File: config.mk
export PLATFORM = ihp-sg13g2
export DESIGN_NAME = fifo_wr_arbiter
export DESIGN_NICKNAME = d
export VERILOG_FILES = /design/src/rtl/fifo_wr_arbiter.sv
export SDC_FILE = /design/constraint.sdc
export NUM_CORES = 1
export LEC_CHECK = 0
export ABC_AREA = 1
export ABC_CLOCK_PERIOD_IN_PS = 2200
export BUFFER_PORTS_ARGS = -buffer_cell sg13g2_buf_2
export CAP_MARGIN = 20
export CORE_MARGIN = 25
export CORE_UTILIZATION = 35
export CTS_CLUSTER_DIAMETER = 80
export DETAILED_ROUTE_END_ITERATION = 10
export PLACE_DENSITY = 0.67
export SETUP_SLACK_MARGIN = 0.1
export SKIP_CTS_REPAIR_TIMING = 1
export SYNTH_ARGS = -nofsm -noshare
export SYNTH_HDL_FRONTEND = slang
export SYNTH_SLANG_ARGS = --single-unit
File: constraint.sdc
create_clock -name clk -period 2.2 [get_ports clk]
set_input_delay 0.66 -clock clk [delete_from_list [all_inputs] [get_ports clk]]
set_output_delay 0.66 -clock clk [all_outputs]
set_load 0.005 [all_outputs]
File: src/rtl/fifo_wr_arbiter.sv
// fifo_wr_arbiter: round-robin arbiter that shares one FIFO write port among
// N producers. One producer is granted at a time for up to Burst beats; the
// FIFO full flag stalls the burst without ending it.
//
// Handshake: producer i offers a word whenever req[i] is high. A word is
// transferred (a "beat") on a clock edge where grant[i] && req[i] && !full.
// That is the same condition that raises w_en. The producer must hold its
// data slice stable until that edge and present the next word after it.
// Dropping req[i] while granted releases the grant on that edge, with no beat.
module fifo_wr_arbiter #(
  parameter int Width = 8,
  parameter int N     = 4,
  parameter int Burst = 4
) (
  input  logic                   clk,
  input  logic                   rst,
  input  logic [N-1:0]           req,
  input  logic [N*Width-1:0]     data_in,
  input  logic                   full,
  output logic [N-1:0]           grant,
  output logic                   w_en,
  output logic [Width-1:0]       wr_data,
  output logic                   busy,
  output logic                   dbg_state,
  output logic [$clog2(N)-1:0]   dbg_last
);

  localparam int LW = $clog2(N);
  localparam int CW = $clog2(Burst + 1);

  typedef enum logic {
    IDLE  = 1'b0,
    BURST = 1'b1
  } state_e;

  state_e          state_q;
  logic [N-1:0]    grant_q;
  logic [LW-1:0]   gidx_q;
  logic [LW-1:0]   last_q;
  logic [CW-1:0]   cnt_q;

  logic [LW-1:0]   win_d;
  logic [N-1:0]    one_hot_d;
  logic [LW-1:0]   cand;
  logic            found;
  logic            req_g;
  logic [Width-1:0] data_g;

  // Round-robin winner: first requester after last_q, wrapping modulo N
  always_comb begin
    win_d = '0;
    found = 1'b0;
    cand  = '0;
    for (int k = 1; k <= N; k++) begin
      cand = LW'((int'(last_q) + k) % N);
      if (!found && req[cand]) begin
        win_d = cand;
        found = 1'b1;
      end
    end
  end

  // One-hot form of the winner, loaded into grant on arbitration
  always_comb begin
    one_hot_d = '0;
    for (int i = 0; i < N; i++) begin
      one_hot_d[i] = (win_d == LW'(i));
    end
  end

  // Select the granted producer's request and data slice
  always_comb begin
    req_g  = 1'b0;
    data_g = '0;
    for (int i = 0; i < N; i++) begin
      if (gidx_q == LW'(i)) begin
        req_g  = req[i];
        data_g = data_in[i*Width +: Width];
      end
    end
  end

  // Arbitration FSM: IDLE picks a winner, BURST counts beats until the
  // burst limit or until the granted producer drops its request
  always_ff @(posedge clk) begin
    if (rst) begin
      state_q <= IDLE;
      grant_q <= '0;
      gidx_q  <= '0;
      cnt_q   <= '0;
      last_q  <= LW'(N - 1);
    end else begin
      case (state_q)
        IDLE: begin
          if (|req) begin
            state_q <= BURST;
            grant_q <= one_hot_d;
            gidx_q  <= win_d;
            cnt_q   <= '0;
          end
        end
        BURST: begin
          if (!req_g) begin
            // early release: no beat on this edge
            state_q <= IDLE;
            grant_q <= '0;
            last_q  <= gidx_q;
            cnt_q   <= '0;
          end else if (!full) begin
            if (cnt_q == CW'(Burst - 1)) begin
              state_q <= IDLE;
              grant_q <= '0;
              last_q  <= gidx_q;
              cnt_q   <= '0;
            end else begin
              cnt_q <= cnt_q + CW'(1);
            end
          end
        end
        default: begin
          state_q <= IDLE;
          grant_q <= '0;
        end
      endcase
    end
  end

  assign busy      = (state_q == BURST);
  assign grant     = grant_q;
  // reset suppresses the write on the reset edge itself
  assign w_en      = busy && req_g && !full && !rst;
  assign wr_data   = busy ? data_g : '0;
  assign dbg_state = (state_q == BURST);
  assign dbg_last  = last_q;

endmodule

# Word level (Yosys, flattened, before mapping)
# Index checks and enable logic that the tools add are counted.
dict set report classes {
  n_eq_ne 12
  muxes 42
  bitwise 1
  addsub 5
  order_cmp 4
  reduce_logical 18
}
# operator count
set op_table {}
lappend op_table {{$mux 8} 5}
lappend op_table {{$mux 4} 4}
lappend op_table {{$mux 1} 15}
lappend op_table {{$mux 2} 7}
lappend op_table {{$lt 2x3->1 const B} 4}
lappend op_table {{$mux 3} 4}
lappend op_table {{$bmux 1 s2} 4}
lappend op_table {{$eq 2x2->1 const B} 4}
lappend op_table {{$pmux 4 s2} 1}
lappend op_table {{$logic_and 1x1->1} 6}
lappend op_table {{$pmux 3 s2} 1}
lappend op_table {{$reduce_and 3->1} 2}
lappend op_table {{$logic_not 1->1} 5}
lappend op_table {{$add 2x1->2 const B} 2}
lappend op_table {{$add 2x2->2 const B} 2}
lappend op_table {{$eq 2x1->1 const B} 2}
lappend op_table {{$logic_not 2->1} 2}
lappend op_table {{$ne 2x2->1 const B} 2}
lappend op_table {{$reduce_and 2->1} 2}
lappend op_table {{$reduce_or 4->1} 1}
lappend op_table {{$add 3x1->3 const B} 1}
lappend op_table {{$eq 3x2->1 const B} 1}
lappend op_table {{$ne 3x2->1 const B} 1}
lappend op_table {{$ne 3x3->1 const B} 1}
lappend op_table {{3 further kinds} 3}
dict set report totals {
  wordCells 87
  register_bits 12
}

# Depth between registers and ports, before layout
# Gate-level depths: netlist (run 1).
dict set report logic_depth {
  word_depth 16
  depth_mapped 13
}

# Worst setup path before layout (run 1)
# No wires, ideal clock.
dict set report synth_path {
  path_type {input -> output}
  from {input req[3]}
  to {output w_en}
  cell_stages 6
  arrival_ps 1014
  path_slack_ps 526
  n_path_buf 0
  path_cell_list {nand3_1 > nand2_2 > nor2_2 > inv_2 > nand2_2 > nor3_1}
}
dict set report synth_via {
  elab_chain_len 4
}
# element line_no
set synth_rtl {}
lappend synth_rtl {{start: declaration} 17} ;# input logic [N-1:0] req,
lappend synth_rtl {{$mux 1} 76} ;# if (gidx_q == LW'(i)) begin
lappend synth_rtl {{$logic_and 1x1->1 (3 in series)} 131} ;# assign w_en = busy && req_g && !full && !rst;
lappend synth_rtl {{end: declaration} 21} ;# output logic w_en,
# Every way passes these cells.

# Worst setup path after layout (run 1)
# Same ends and word-level chain as after synthesis.

==> run metrics, run 1 <==
root buf cell buf_4; Layout Utilization 0.4706; post-synthesis cell type count 22; yosys warns 1; final setup margin 308.1 ps; clock latency on the worst-skew pair about 170 ps; drt via density 5.228; Critical Path Source Type input pin; Mean Syn Cell Area between 10 and 15 um2; floorplan core area about 0.0052 mm2; detail-routed net length per standard cell between 20 and 25 um; crit path max fanout 4; Cells after Synth between 150 and 200; DRT iter0 DRCs 109; worst vdd ir just over 4000 uV; TNS Setup 0 ps; first-pass GRT wire length 7480 um; Post-Route WL 4895 um; Slew @ Worst Pin between 300 and 400 ps; pre-CTS setup slack 308.2 ps; gr ovfl total 0; initial antenna violation count 0; Tap Cells 0; combinational power share 0.414; DIE WIDTH between 100 and 150 um; GPL Wtd Cong around 0.6; setup violators final 0; crit path kind input pin to output port; H-Tree Depth 1; #FFs+latches synth 12; Tcrit/Tclk final 0.8600; ANT nets after route 0; NetSw 0.2585 mW; Placed Cells between 200 and 250; Seq/Total Area, Yosys 0.3084; fin crit period approximately 1900 ps; CTS tree done; Via Count around 1200; vias in the first global route between 1000 and 1500; fin cells 232; max-fanout violation count 0; hpwl dp 4215 um; Die Area around 0.015 mm2; Filler cells 349; Final Hold Fails 0; max-slew violations 0; clock buffer depth 2; port bufs 55; clock skew between 4 and 5 ps; Critical Path RT 1540 ps; sequential power share 0.467; Slew headroom 0.8709; All-Layer GR Usage 0.04292; internal power ~0.53 mW; largest net degree at the start of global routing 9; Layout Nets roughly 270; kind of end point of the critical path output port; PwrDens 318.6 mW/mm2; CP arrival between 1000 and 1500 ps; Die H roughly 120 um; Static Leak about 180 nW; # IOs 56; status complete, no violations; Layout area overhead 29.31%; Site Rows 19; clock power share 0.120; Sw Ratio 0.3290; drc violations 0; share of layout cells above drive strength 1 0.2931; Max-Cap Viols 0; Starting Density 0.3639; Reg clk slew, reported paths around 40 ps; TritonCTS buffer count 3; Ant. Diodes 0; RSZ-0062 raised after global routing no; drt first pass iters 4; cell area after synthesis 0.001907 mm2; Fmax achieved about 530 MHz; Hold Path Class flip-flop to flip-flop; Clock Sink Count 12
## logic make-up (layout without fill, tap and decap cells)
family / Yosys count / count (layout) / synth area share
buf+inv: 27 / 83 / 0.1123
xor+xnor: 2 / 2 / 0.01523
flops: 12 / 12 / 0.3084
compound gates: 39 / 39 / 0.2005
other cells: 1 / 12 / 0.003807
simple gates: 84 / 84 / 0.3598
## cells in the final DEF, fill, tap and decap left out, drive strengths merged
cell / Yosys / layout
nor2b: 6 / 6
nand2b: 4 / 4
xor2: 1 / 1
xnor2: 1 / 1
nand2: 44 / 44
nor3: 4 / 4
o21ai: 6 / 6
a21oi: 17 / 17
inv: 22 / 22
dfrbpq: 12 / 12
nand4: 1 / 1
nor2: 15 / 15
a22oi: 16 / 16
buf: 5 / 61
nand3: 9 / 9
tiehi: 1 / 12
and3: 1 / 1
## metrics by stage
step	power (mW)	cell area, um2	hold slack (ps)
after CTS	0.7908	2466	285.0
after global placement	0.6967	2422	266.1
final	0.7857	2466	281.1
after detailed placement	0.6960	2422	269.8
after floorplan	0.5991	1987	257.1
after global routing	0.8455	2466	294.1
## cell usage after synthesis
cell	instances	area, um2
a21oi_1	17	154.2
a22oi_1	16	173.6
and3_1	1	12.70
buf_1	2	14.52
buf_8	3	70.76
dfrbpq_1	12	587.9
inv_1	19	103.4
inv_2	2	14.52
inv_4	1	10.89
nand2_1	39	283.0
nand2_2	5	54.43
nand2b_1	4	36.29
nand3_1	9	81.65
nand4_1	1	10.89
nor2_1	13	94.35
nor2_2	2	21.77
nor2b_1	6	54.43
nor3_1	4	36.29
o21ai_1	6	54.43
tiehi	1	7.258
xnor2_1	1	14.52
xor2_1	1	14.52
## worst max-delay path, stage by stage
cell and delay, ps:
buf_2 70, nand3_1 100, nand2_2 60, nor2_2 50, inv_2 40, nand2_2 70
nor3_1 90, buf_2 100
## metal layers
| metal | wire (um) | global-route usage | up-vias |
|---|---|---|---|
| Metal1 | - | - | 674 |
| Metal2 | 2490 | 0.1006 | 529 |
| Metal3 | 2319 | 0.07388 | 10 |
| Metal4 | 85 | 0 | 0 |
| Metal5 | 0 | 0 | - |
## final timing paths
check	startpoint	to	slack [ps]	depth (start not counted)
hold reg to reg	cnt_q[2]$_SDFFE_PP0P_	cnt_q[2]$_SDFFE_PP0P_	280	1
setup reg to reg	dbg_last[0]$_SDFFE_PP1P_	grant[2]$_SDFFE_PP0P_	910	12
hold / removal	cnt_q[2]$_SDFFE_PP0P_	cnt_q[2]$_SDFFE_PP0P_	280	1
setup / recovery	req[3]	w_en	310	8
## flip-flops by register name, indices dropped and copies added, names as in the netlist
name	flops
grant	4
busy	1
gidx_q	2
dbg_last	2
cnt_q	3
## power by group through the flow
stage	Combinational, mW	Clock [mW]	Sequential, mW
global route	0.367	0.106	0.372
global placement	0.326	0	0.371
floorplan	0.242	0	0.357
detailed placement	0.325	0	0.371
CTS	0.326	0.0974	0.367
finish	0.325	0.0940	0.367
## final cells by class
type                       instances  area (um2)  share of cell area
sequential                        12       587.9              0.2384
clock buffer                       3       43.55             0.01766
timing repair buffer              58       520.7              0.2112
multi-input combinational        125        1098              0.4452
tie                               12       87.09             0.03532
inverter                          22       128.8             0.05224
No activity file was read; power rests on OpenSTA's default activity.
==> run 2: changes to the inputs <==
--- a/config.mk
+++ b/config.mk
@@ -10,10 +10,10 @@
 export BUFFER_PORTS_ARGS = -buffer_cell sg13g2_buf_2
 export CAP_MARGIN = 20
 export CORE_MARGIN = 25
-export CORE_UTILIZATION = 35
+export CORE_UTILIZATION = 45
 export CTS_CLUSTER_DIAMETER = 80
 export DETAILED_ROUTE_END_ITERATION = 10
-export PLACE_DENSITY = 0.67
+export PLACE_DENSITY = 0.82
 export SETUP_SLACK_MARGIN = 0.1
 export SKIP_CTS_REPAIR_TIMING = 1
 export SYNTH_ARGS = -nofsm -noshare
==> run metrics, run 2 (synthesized netlist as in run 1, its figures left out) <==
status complete, no violations; Reg clk slew, reported paths 70 ps (+30 ps); Sw Ratio 0.3379 (+0.008873); Final Hold Fails 0 (unchanged); Critical Path RT 1540 ps (about the same); Max-Cap Viols 0 (unchanged); GPL Wtd Cong 0.5862 (-2.5%); Die Area 0.01325 mm2 (-14%); max-fanout violation count 0 (unchanged); vias in the first global route 1264 (+1.5%); Site Rows 16 (-3); setup violators final 0 (unchanged); # IOs 56 (unchanged); DRT iter0 DRCs 67 (-39%); Die H 115.1 um (-7.0%); commonest non-fill, non-tap cells in the layout 58 x buf_2, 39 x nand2_1, 19 x inv_1; gr ovfl total 0 (unchanged); DR WL Metal3 2464 um (+6.3%); combinational power share 0.428 (+0.014); Cell Chain, Critical Path buf_2 -> nand3_1 -> nand2_2 -> nor2_2 -> inv_2 -> nand2_2 -> nor3_1 -> buf_2; fin crit period 1900 ps (+7.961 ps); Hold Path Class flip-flop to flip-flop; NetSw 0.2564 mW (-0.82%); kind of end point of the critical path output port; Post-Route WL 4875 um (-0.41%); drc violations 0 (unchanged); TritonCTS buffer count 3 (unchanged); All-Layer GR Usage 0.05053 (+0.007608); sequential power share 0.482 (+0.015); Metal4 wire length 39 um (-54%); DIE WIDTH 115.1 um (-7.0%); initial antenna violation count 0 (unchanged); Layout area overhead 28.45%; area post-placement 0.002422 mm2 (unchanged); hpwl dp 4295 um (+1.9%); drt first pass iters 4 (unchanged); PwrDens 309.8 mW/mm2 (-2.8%); clock power share 0.090 (-0.030); Ant. Diodes 0 (unchanged); largest net degree at the start of global routing 9 (unchanged); Buf+Inv Stages, Crit Path 3 (unchanged); slowest cell on the critical path nand3_1; Tcrit/Tclk final 0.8636 (+0.003619); drt via density 5.237 (+0.16%); root buf cell buf_2; crit path kind input pin to output port; fin cells 232 (unchanged); CTS tree done; clock buffer depth 2 (unchanged); ANT nets after route 0 (unchanged); crit path max fanout 4 (unchanged); Static Leak 96.07 nW (-47%); family with the most delay on the worst path simple AND/OR/NAND/NOR gates; WL Metal2 2372 um (-4.7%); crit-path max cell delay 100 ps (about the same); internal power 0.5023 mW (-4.7%); worst vdd ir 3365 uV (-18%); max reg flops 4 (unchanged); Fmax achieved 526.3 MHz (-0.42%); RSZ-0062 raised after global routing no; Pwr Total 0.7588 mW (-3.4%); share of layout cells above drive strength 1 0.2931 (unchanged); H-Tree Depth 1 (unchanged); port bufs 55 (unchanged); Via Count 1215 (+0.16%); floorplan core area 0.003890 mm2 (-26%); detail-routed net length per standard cell 21.01 um (-0.41%); Tap Cells 0 (unchanged); clock skew 2.498 ps (-1.525 ps); Starting Density 0.4902 (+0.1263); Slew headroom 0.8718 (+0.0009270); Clock Sink Count 12 (unchanged); max-slew violations 0 (unchanged); Slew @ Worst Pin 321.5 ps (-2.325 ps); Layout Nets 273 (unchanged); Critical Path Source Type input pin; first-pass GRT wire length 7394 um (-1.1%); CP arrival 1240 ps (about the same); Placed Cells 229 (unchanged); most common cell after layout, fill and taps aside buf_2; TNS Setup 0 ps (unchanged); clock latency on the worst-skew pair 160 ps (about the same); Design Area, Final 0.002449 mm2 (-0.66%)
-- run 2: cell types whose count changed in the layout (fill, tap and decap cells not counted) --
cell,before,now
buf_2,55,58
buf_4,3,0
-- run 2: power by group through the flow --
stage	clock, mW	combinational, mW	sequential [mW]
after floorplan	0	0.242	0.357
after global placement	0	0.322	0.371
after detailed placement	0	0.325	0.372
after CTS	0.0704	0.326	0.367
after global routing	0.0764	0.370	0.370
final	0.0686	0.324	0.366
-- run 2: worst paths after layout --
kind,depth (start not counted),endpoint,slack [ps],from
hold / removal,1,cnt_q[2]$_SDFFE_PP0P_,290,cnt_q[2]$_SDFFE_PP0P_
hold reg to reg,1,cnt_q[2]$_SDFFE_PP0P_,290,cnt_q[2]$_SDFFE_PP0P_
setup / recovery,8,w_en,300,req[3]
setup reg to reg,12,grant[2]$_SDFFE_PP0P_,900,dbg_last[0]$_SDFFE_PP1P_
-- run 2: layout make-up --
cell class | instances | area, um2
fillers | 250 | 1441
multi-input cells | 125 | 1098
flip-flops and latches | 12 | 587.9
repair buffers | 58 | 520.7
inverters | 22 | 128.8
tie cells | 12 | 87.09
clock buffers | 3 | 27.22
-- run 2: metal layers --
metal,share of wire,global-route usage
Metal3,0.51,0.09001
Metal4,0.0080,0
Metal2,0.49,0.1146
Metal5,0,0
-- run 2: metrics by stage --
| step | utilization | hold slack (ps) | setup slack (ps) |
|---|---|---|---|
| finish | 0.6297 | 293.3 | 300.1 |
| global route | 0.6297 | 309.8 | 249.6 |
| CTS | 0.6297 | 294.9 | 301.7 |
| detailed placement | 0.6227 | 275.5 | 303.3 |
| global placement | 0.6227 | 270.8 | 326.2 |
| floorplan | - | 257.1 | 526.3 |
==> run 3: changes to the inputs <==
--- a/config.mk
+++ b/config.mk
@@ -6,14 +6,14 @@
 export NUM_CORES = 1
 export LEC_CHECK = 0
 export ABC_AREA = 1
-export ABC_CLOCK_PERIOD_IN_PS = 2200
+export ABC_CLOCK_PERIOD_IN_PS = 1700
 export BUFFER_PORTS_ARGS = -buffer_cell sg13g2_buf_2
 export CAP_MARGIN = 20
 export CORE_MARGIN = 25
-export CORE_UTILIZATION = 45
+export CORE_UTILIZATION = 44
 export CTS_CLUSTER_DIAMETER = 80
 export DETAILED_ROUTE_END_ITERATION = 10
-export PLACE_DENSITY = 0.82
+export PLACE_DENSITY = 0.83
 export SETUP_SLACK_MARGIN = 0.1
 export SKIP_CTS_REPAIR_TIMING = 1
 export SYNTH_ARGS = -nofsm -noshare
==> constraint.sdc (replaced) <==
create_clock -name clk -period 1.7 [get_ports clk]
set_input_delay 0.51 -clock clk [delete_from_list [all_inputs] [get_ports clk]]
set_output_delay 0.51 -clock clk [all_outputs]
set_load 0.005 [all_outputs]
==> run metrics, run 3 (synthesized netlist as in run 1, its figures left out) <==
status complete, no violations; share of layout cells above drive strength 1 0.3120 (+0.01886); Die H 115.8 um (+0.64%); Filler cells 255 (+2.0%); worst vdd ir 3366 uV (about the same); H-Tree Depth 1 (unchanged); PwrDens 398.9 mW/mm2 (+29%); Cell Chain, Critical Path buf_2 -> nand3_1 -> nand2_2 -> nor2_2 -> inv_2 -> nand2_2 -> nor3_2 -> buf_2; DRT iter0 DRCs 74 (+10%); DIE WIDTH 115.8 um (+0.64%); max-slew violations 0 (unchanged); clock buffer depth 2 (unchanged); Clock Sink Count 12 (unchanged); gr ovfl total 0 (unchanged); TNS Setup 0 ps (unchanged); # IOs 56 (unchanged); crit path max fanout 4 (unchanged); Buf+Inv Stages, Crit Path 3 (unchanged); Post-Route WL 4929 um (+1.1%); Hold Path Class flip-flop to flip-flop; CTS tree done; port bufs 55 (unchanged); vias in the first global route 1272 (+0.63%); drt via density 5.222 (-0.28%); drc violations 0 (unchanged); hpwl dp 4279 um (-0.36%); Layout Nets 275 (+0.73%); Critical Path Source Type input pin; TritonCTS buffer count 3 (unchanged); Final Hold Fails 0 (unchanged); commonest non-fill, non-tap cells in the layout 58 x buf_2, 39 x nand2_1, 19 x inv_1; Reg clk slew, reported paths 60 ps (about the same); fin crit period 1559 ps; WL Metal2 2516 um (+6.1%); floorplan core area 0.004195 mm2 (+7.8%); Layout area overhead 30.16%; initial antenna violation count 0 (unchanged); Starting Density 0.4546 (-0.03562); crit path kind input pin to output port; crit-path max cell delay 110 ps (about the same); GPL Wtd Cong 0.5876 (+0.24%); kind of end point of the critical path output port; Static Leak 115.3 nW (+20%); ANT nets after route 0 (unchanged); clock skew 1.086 ps (-1.412 ps); max reg flops 4 (unchanged); Layout Utilization 0.5917 (-0.03797); first-pass GRT wire length 7819 um (+5.7%); most common cell after layout, fill and taps aside buf_2; family with the most delay on the worst path simple AND/OR/NAND/NOR gates; Critical Path RT 1190 ps (-350 ps); Tap Cells 0 (unchanged); Site Rows 17 (+1); RSZ-0062 raised after global routing no; largest net degree at the start of global routing 9 (unchanged); Fmax achieved 641.6 MHz; Max-Cap Viols 0 (unchanged); Tcrit/Tclk final 0.9169; max-fanout violation count 0 (unchanged); setup violators final 0 (unchanged); detail-routed net length per standard cell 21.06 um (+0.24%); drt first pass iters 4 (unchanged); DR WL Metal3 2355 um (-4.4%); Via Count 1222 (+0.58%); reg2reg setup slack 480 ps (-420 ps); CP arrival 1050 ps (-190 ps); clock latency on the worst-skew pair 160 ps (about the same); Slew @ Worst Pin 175.6 ps (-145.8 ps); Ant. Diodes 0 (unchanged); Slew headroom 0.9300 (+0.05817); Metal4 wire length 57 um (+46%); root buf cell buf_2; All-Layer GR Usage 0.05033 (-0.0001978); slowest cell on the critical path nand3_1; Die Area 0.01342 mm2 (+1.3%)
run 3: final cells by class:
class / count / area [um2] / share of cell area
clock buffer: 3 / 27.22 / 0.01096
inverter: 22 / 128.8 / 0.05190
multi-input combinational: 125 / 1112 / 0.4481
sequential: 12 / 591.5 / 0.2383
tie: 12 / 87.09 / 0.03509
timing repair buffer: 60 / 535.2 / 0.2156
run 3: worst reg2reg max path, stage delays in order (launching register included):
cell      delay, ps
dfrbpq_1        270
buf_1           160
nand2_1          90
nand2_1          70
nand2_1          90
nand2_2          60
nand2b_1         80
nand2_1          70
nand2_2          60
nand3_1          90
a21oi_1          70
run 3: final timing paths:
kind | depth (start not counted) | endpoint | start
worst max-delay path | 8 | w_en | req[3]
worst min-delay path | 1 | cnt_q[2]$_SDFFE_PP0P_ | cnt_q[2]$_SDFFE_PP0P_
worst max register to register | 10 | grant[3]$_SDFFE_PP0P_ | dbg_last[0]$_SDFFE_PP1P_
worst min register to register | 1 | cnt_q[2]$_SDFFE_PP0P_ | cnt_q[2]$_SDFFE_PP0P_
run 3: per-layer routing:
layer	global-route usage	up-vias	share of wire
Metal4	0	0	0.012
Metal2	0.1148	517	0.51
Metal1	-	680	-
Metal5	0	-	0
Metal3	0.08901	25	0.48
run 3: power by group:
group / switching (mW) / total, mW / internal (mW)
clock network: 0.0521 / 0.0875 / 0.0353
logic: 0.243 / 0.425 / 0.182
registers: 0.0379 / 0.477 / 0.439
total: 0.333 / 0.990 / 0.657
run 3: through the flow:
| step | power (mW) | std cells | hold WS [ps] | area [um2] | setup slack, ps |
|---|---|---|---|---|---|
| 2_1_floorplan | 0.7754 | 176 | 257.1 | 1987 | 326.3 |
| 3_3_place_gp | 0.8951 | 229 | 269.5 | 2422 | 126.8 |
| 3_5_place_dp | 0.8990 | 229 | 278.0 | 2422 | 92.65 |
| 4_1_cts | 0.9854 | 232 | 297.6 | 2449 | 40.55 |
| 5_1_grt | 1.072 | 234 | 307.5 | 2482 | 93.04 |
| 6_report | 0.9901 | 234 | 292.0 | 2482 | 141.3 |
